<file path="src/rtl/cbuf_acq_sequencer.sv">
// cbuf_acq_sequencer
//   Control sequencer for circular-buffer acquisition. Each accepted trigger
//   emits one fill header, one waveform header, N data bursts and one
//   checksum, one FIFO word per cycle. It drives the select and checksum
//   strobes of the downstream ADC data mux.
//
//   Optional feature macro: CBUF_DROP_COUNT_EN adds the dropped_count port
//   and a saturating counter of rejected triggers.
//
// Ports
//   clk, rst            acquisition clock, asynchronous active-high reset
//   trig, enable        trigger pulse, acquisition enable
//   async_num_bursts    data bursts per fill (latched on accept)
//   cbuf_wr_adr         circular-buffer write address (latched on accept)
//   fifo_prog_full      DDR3 write FIFO programmable-full flag
//   select_*            one-hot mux selects (Moore, from registered state)
//   checksum_update     mux XORs data into its checksum
//   fifo_wr_en          registered OR of the selects
//   burst_start_adr     start address of the current fill
//   fill_num            fill counter, advances as CKSUM ends
//   busy                high outside IDLE
//   trig_dropped        one-cycle pulse for a rejected trigger
//   dropped_count       saturating rejected-trigger count (macro only)
module cbuf_acq_sequencer #(
  parameter int NB_W = 14
) (
  input  logic            clk,
  input  logic            rst,
  input  logic            trig,
  input  logic            enable,
  input  logic [NB_W-1:0] async_num_bursts,
  input  logic [22:0]     cbuf_wr_adr,
  input  logic            fifo_prog_full,
  output logic            select_fill_hdr,
  output logic            select_waveform_hdr,
  output logic            select_dat,
  output logic            select_checksum,
  output logic            checksum_update,
  output logic            fifo_wr_en,
  output logic [22:0]     burst_start_adr,
  output logic [23:0]     fill_num,
  output logic            busy,
`ifdef CBUF_DROP_COUNT_EN
  output logic            trig_dropped,
  output logic [15:0]     dropped_count
`else
  output logic            trig_dropped
`endif
);

  typedef enum logic [2:0] {
    IDLE     = 3'd0,
    FILL_HDR = 3'd1,
    WFM_HDR  = 3'd2,
    DATA     = 3'd3,
    CKSUM    = 3'd4
  } state_t;

  state_t          state_r;
  state_t          state_nxt_s;
  logic [NB_W-1:0] nb_left_r;
  logic            accept_s;
  logic            drop_s;

  // A trigger outside IDLE, or in IDLE while the FIFO is nearly full, is
  // rejected loudly; a trigger with enable low in IDLE is silently ignored.
  assign accept_s = (state_r == IDLE) && trig && enable && !fifo_prog_full;
  assign drop_s   = trig && ((state_r != IDLE) || (enable && fifo_prog_full));

  // State register.
  always_ff @(posedge clk or posedge rst) begin
    if (rst) begin
      state_r <= IDLE;
    end else begin
      state_r <= state_nxt_s;
    end
  end

  // Next-state logic.
  always_comb begin
    state_nxt_s = state_r;
    case (state_r)
      IDLE: begin
        if (accept_s) state_nxt_s = FILL_HDR;
        else          state_nxt_s = IDLE;
      end
      FILL_HDR: state_nxt_s = WFM_HDR;
      WFM_HDR: begin
        if (nb_left_r != '0) state_nxt_s = DATA;
        else                 state_nxt_s = CKSUM;
      end
      DATA: begin
        // nb_left counts down each DATA cycle; the last burst is when it is 1.
        if (nb_left_r == NB_W'(1)) state_nxt_s = CKSUM;
        else                       state_nxt_s = DATA;
      end
      CKSUM:   state_nxt_s = IDLE;
      default: state_nxt_s = IDLE;
    endcase
  end

  // Moore output decode from the registered state.
  always_comb begin
    select_fill_hdr     = 1'b0;
    select_waveform_hdr = 1'b0;
    select_dat          = 1'b0;
    select_checksum     = 1'b0;
    checksum_update     = 1'b0;
    busy                = 1'b1;
    case (state_r)
      IDLE:     busy = 1'b0;
      FILL_HDR: select_fill_hdr = 1'b1;
      WFM_HDR:  select_waveform_hdr = 1'b1;
      DATA: begin
        select_dat      = 1'b1;
        checksum_update = 1'b1;
      end
      CKSUM:    select_checksum = 1'b1;
      default:  busy = 1'b0;
    endcase
  end

  // Burst counter: loaded on accept, decremented through DATA.
  always_ff @(posedge clk or posedge rst) begin
    if (rst) begin
      nb_left_r <= '0;
    end else if (accept_s) begin
      nb_left_r <= async_num_bursts;
    end else if (state_r == DATA) begin
      nb_left_r <= nb_left_r - NB_W'(1);
    end
  end

  // Fill bookkeeping: start address latch and fill counter (wraps naturally).
  always_ff @(posedge clk or posedge rst) begin
    if (rst) begin
      burst_start_adr <= 23'd0;
      fill_num        <= 24'd0;
    end else begin
      if (accept_s) burst_start_adr <= cbuf_wr_adr;
      if (state_r == CKSUM) fill_num <= fill_num + 24'd1;
    end
  end

  // The mux registers its word, so the write enable trails the select by one.
  always_ff @(posedge clk or posedge rst) begin
    if (rst) begin
      fifo_wr_en   <= 1'b0;
      trig_dropped <= 1'b0;
    end else begin
      fifo_wr_en   <= select_fill_hdr | select_waveform_hdr | select_dat | select_checksum;
      trig_dropped <= drop_s;
    end
  end

`ifdef CBUF_DROP_COUNT_EN
  // Saturating count of rejected triggers.
  always_ff @(posedge clk or posedge rst) begin
    if (rst) begin
      dropped_count <= 16'd0;
    end else if (drop_s && (dropped_count != 16'hFFFF)) begin
      dropped_count <= dropped_count + 16'd1;
    end
  end
`endif

endmodule

</file>
<file path="config.mk">
export PLATFORM = asap7
export DESIGN_NAME = cbuf_acq_sequencer
export DESIGN_NICKNAME = d
export VERILOG_FILES = /design/src/rtl/cbuf_acq_sequencer.sv
export SDC_FILE = /design/constraint.sdc
export NUM_CORES = 1
export LEC_CHECK = 0
export BUFFER_PORTS_ARGS = -buffer_cell BUFx4_ASAP7_75t_R
export CAP_MARGIN = 0
export CORE_ASPECT_RATIO = 0.9
export CORE_UTILIZATION = 50
export CORNER = TC
export DETAILED_ROUTE_END_ITERATION = 10
export PLACE_DENSITY = 0.76
export SLEW_MARGIN = 20
export SYNTH_ARGS = -nofsm -noshare
export SYNTH_HDL_FRONTEND = slang
export SYNTH_SLANG_ARGS = --single-unit
</file>
<file path="constraint.sdc">
# times in ps, capacitances in fF
create_clock -name clk -period 390 [get_ports clk]
set_clock_uncertainty 15 [all_clocks]
set_input_delay 78 -clock clk [delete_from_list [all_inputs] [get_ports clk]]
set_output_delay 78 -clock clk [all_outputs]
set_load 0.5 [all_outputs]
</file>
==> impl_metrics.py <==
metrics = {
    "global_routing": {
        "m4_usage": 0.0251,
        "use_m3": 0.156,
        "grt_pass1_wl_mm": 1.63,
        "grt_overflow": 0,
        "grt_max_degree": 44,
        "track_usage": 0.0846,
        "grt_pass1_vias": 3517,
        "use_m2": 0.201,
        "grt.busiest_layer": "M2",
    },
    "place": {
        "gp_congestion": 0.516,
        "dp.cells": 566,
        "portBuffers": 96,
        "place_hpwl_um": 759,
    },
    "cells_and_area": {
        "layout-drive-gt1-share": 0.415,
        "nFillCells": 553,
        "fin_cells": 581,
        "diodes": 0,
        "final_common_cell": "BUFx4",
        "multi_input_area_um2": 21.6,
        "num-nets-final": 549,
        "syn_to_final_growth_pct": 30.0,
        "layout_common_cells": "BUFx4 (105), DFFASRHQNx1 (66), TIEHIx1 (66), INVx1 (64), OR2x2 (29)",
        "utilization": 0.665,
        "seqCellArea_um2": 25.0,
    },
    "power": {
        "leakage_nw": 54.7,
        "p_per_area_mw_per_mm2": 7980,
        "total_power_w": 0.000533,
        "peakVddDrop_v": 0.00346,
    },
    "floorplanning": {
        "core_um2": 101,
        "io-pin-count": 97,
        "dieWidth_um": 12.7,
        "die_h_um": 11.6,
        "start_util": 0.512,
        "placementRows": 35,
        "die-area_um2": 147,
    },
    "clock_tree": {
        "cts_tree": "built",
        "root_buffer": "BUFx4",
        "holdBufCountCts": 0,
        "clock_latency_ps": 62,
        "cts_buffers": 9,
        "htreeDepth": 3,
        "cts_setup_buffers": 0,
        "cts_resized": 0,
        "clock_sinks": 66,
        "cts_buffer_depth": 2,
        "clkTransAtPathRegs_ps": 22,
    },
    "detailed_routing": {
        "routed_wl_um": 983,
        "ant_nets": 0,
        "dr.first_iter.drc_count": 74,
        "vias_per_cell": 6.35,
        "drc": 0,
        "wl_per_cell_um": 1.69,
        "drt_first_pass_iters": 3,
        "vias": 3687,
    },
    "sta": {
        "finalHoldViolations": 0,
        "slew_headroom": 0.635,
        "setup_violations": 0,
        "timing.final.crit_period_ps": 374,
        "rsz0062_at_grt": "no",
        "whs_ps": 24.8,
        "post-route-period-util": 0.958,
        "slew_violations": 0,
        "tightest_slew_ps": 117,
        "tns_ps": 0,
        "fmax_mhz": 2680,
    },
    "synthesis": {
        "synthTopCellsByArea": "DFFASRHQNx1 (49%), INVx1 (5.5%), OA21x2 (5.4%), XNOR2x2 (5.3%), OR2x2 (4.9%)",
        "yosysTopAreaCell": "DFFASRHQNx1",
        "netlist_area_um2": 51.4,
        "synth-seq-cells": 66,
        "async_reset_ff_frac": 1.00,
        "yosys_warnings": 1,
        "ys.flop_type": "DFFASRHQNx1",
        "synth_seq_area_share": 0.486,
        "avgSynthCellArea_um2": 0.149,
        "synth_cell_types": 38,
        "syn_inst": 345,
        "synth_top_area_frac": 0.486,
    },
    "worst_hold_path": {
        "holdPathEnd": "nb_left_r[0]",
        "hold_path_depth": 3,
        "worstHoldStart": "async_num_bursts[0]",
        "hp-class": "input pin to register",
    },
    "critical_path": {
        "required_ps": 297,
        "critPathArrivalTime_ps": 281,
        "path_class": "register to output port",
        "critPathMaxFanout": 8,
        "end_kind": "output port",
        "cp-start-kind": "register",
        "reg2reg_depth": 5,
        "r2r_slack_ps": 66,
        "rr_startpoint": "state_r[1]",
        "reg2reg_to": "burst_start_adr[4]",
    },
    "run": {
        "maxCapViolations": 0,
    },
    "outcome": {
        "status": "finished, final reports clean",
    },
}
==> power breakdown <==
| part | internal (W) | leakage [nW] | switching (W) |
|---|---|---|---|
| Clock | 0.0000747 | 2.21 | 0.0000731 |
| Sequential | 0.000192 | 10.7 | 0.0000254 |
| Combinational | 0.0000947 | 41.8 | 0.0000729 |
| Total | 0.000362 | 54.7 | 0.000171 |
==> critical path, stage by stage (launching register included) <==
cell and delay (ps):
DFFASRHQNx1 94, INVx1 35, AND3x1 52, BUFx4 37
==> stage by stage <==
stage / setup WS [ps] / instance area [um2]
2_1_floorplan: 106 / 54.3
3_3_place_gp: 80.3 / 65.1
3_5_place_dp: 71.0 / 65.1
4_1_cts: 15.0 / 66.8
5_1_grt: 3.22 / 66.8
6_report: 16.3 / 66.8
==> cell usage after synthesis (all sizes together) (2+ instances only) <==
cell,n
BUF,19
OA22,2
OR5,9
AND4,6
AO221,2
OR3,11
OA211,2
AOI21,3
NOR2,3
AND3,10
DFFASRHQN,66
OAI21,4
OA21,27
AO32,2
NAND2,13
AND2,8
OR2,29
XNOR2,25
AO21,7
NOR3,3
NAND3,2
OR4,18
AOI211,2
INV,65
==> cells by family after synthesis <==
kind of cell / count (synthesis) / share of synthesized area
compound gates: 56 / 0.126
xor+xnor: 25 / 0.0802
buf+inv: 84 / 0.0930
flops: 66 / 0.486
other cells: 1 / 0.000850
simple gates: 113 / 0.213
==> metal layers <==
metal / share of wire / up-vias / routed length [um]
M3: 0.45 / 261 / 443
M2: 0.38 / 1985 / 377
M7: 0 / - / 0
M1: - / 1381 / -
M4: 0.11 / 60 / 105
M6: 0 / 0 / 0
M5: 0.058 / 0 / 57
==> registers in the layout, indices dropped and copies added (netlist names) <==
signal and flops:
fill_num 24, burst_start_adr 23, nb_left_r 14, state_r 3, fifo_wr_en 1, trig_dropped 1
==> cell type report <==
cell class | count | area share
sequential | 66 | 0.374
multi-input combinational | 194 | 0.323
tie | 66 | 0.0432
clock buffer | 12 | 0.0225
inverter | 65 | 0.0427
clock inverter | 3 | 0.00371
timing repair buffer | 105 | 0.160
tap | 70 | 0.0305
==> worst max path at each step <==
stage | from | endpoint | slack (ps) | cells past startpoint
after floorplan | fill_num[6] | fill_num[16] | 106 | 4
after global placement | state_r[1] | burst_start_adr[0] | 80 | 5
after detailed placement | state_r[1] | nb_left_r[9] | 71 | 5
after CTS | state_r[1] | select_dat | 15 | 3
after global routing | state_r[1] | select_dat | 3 | 3
final | state_r[1] | select_dat | 16 | 3
Note: power is estimated with default switching activity, not from simulation.
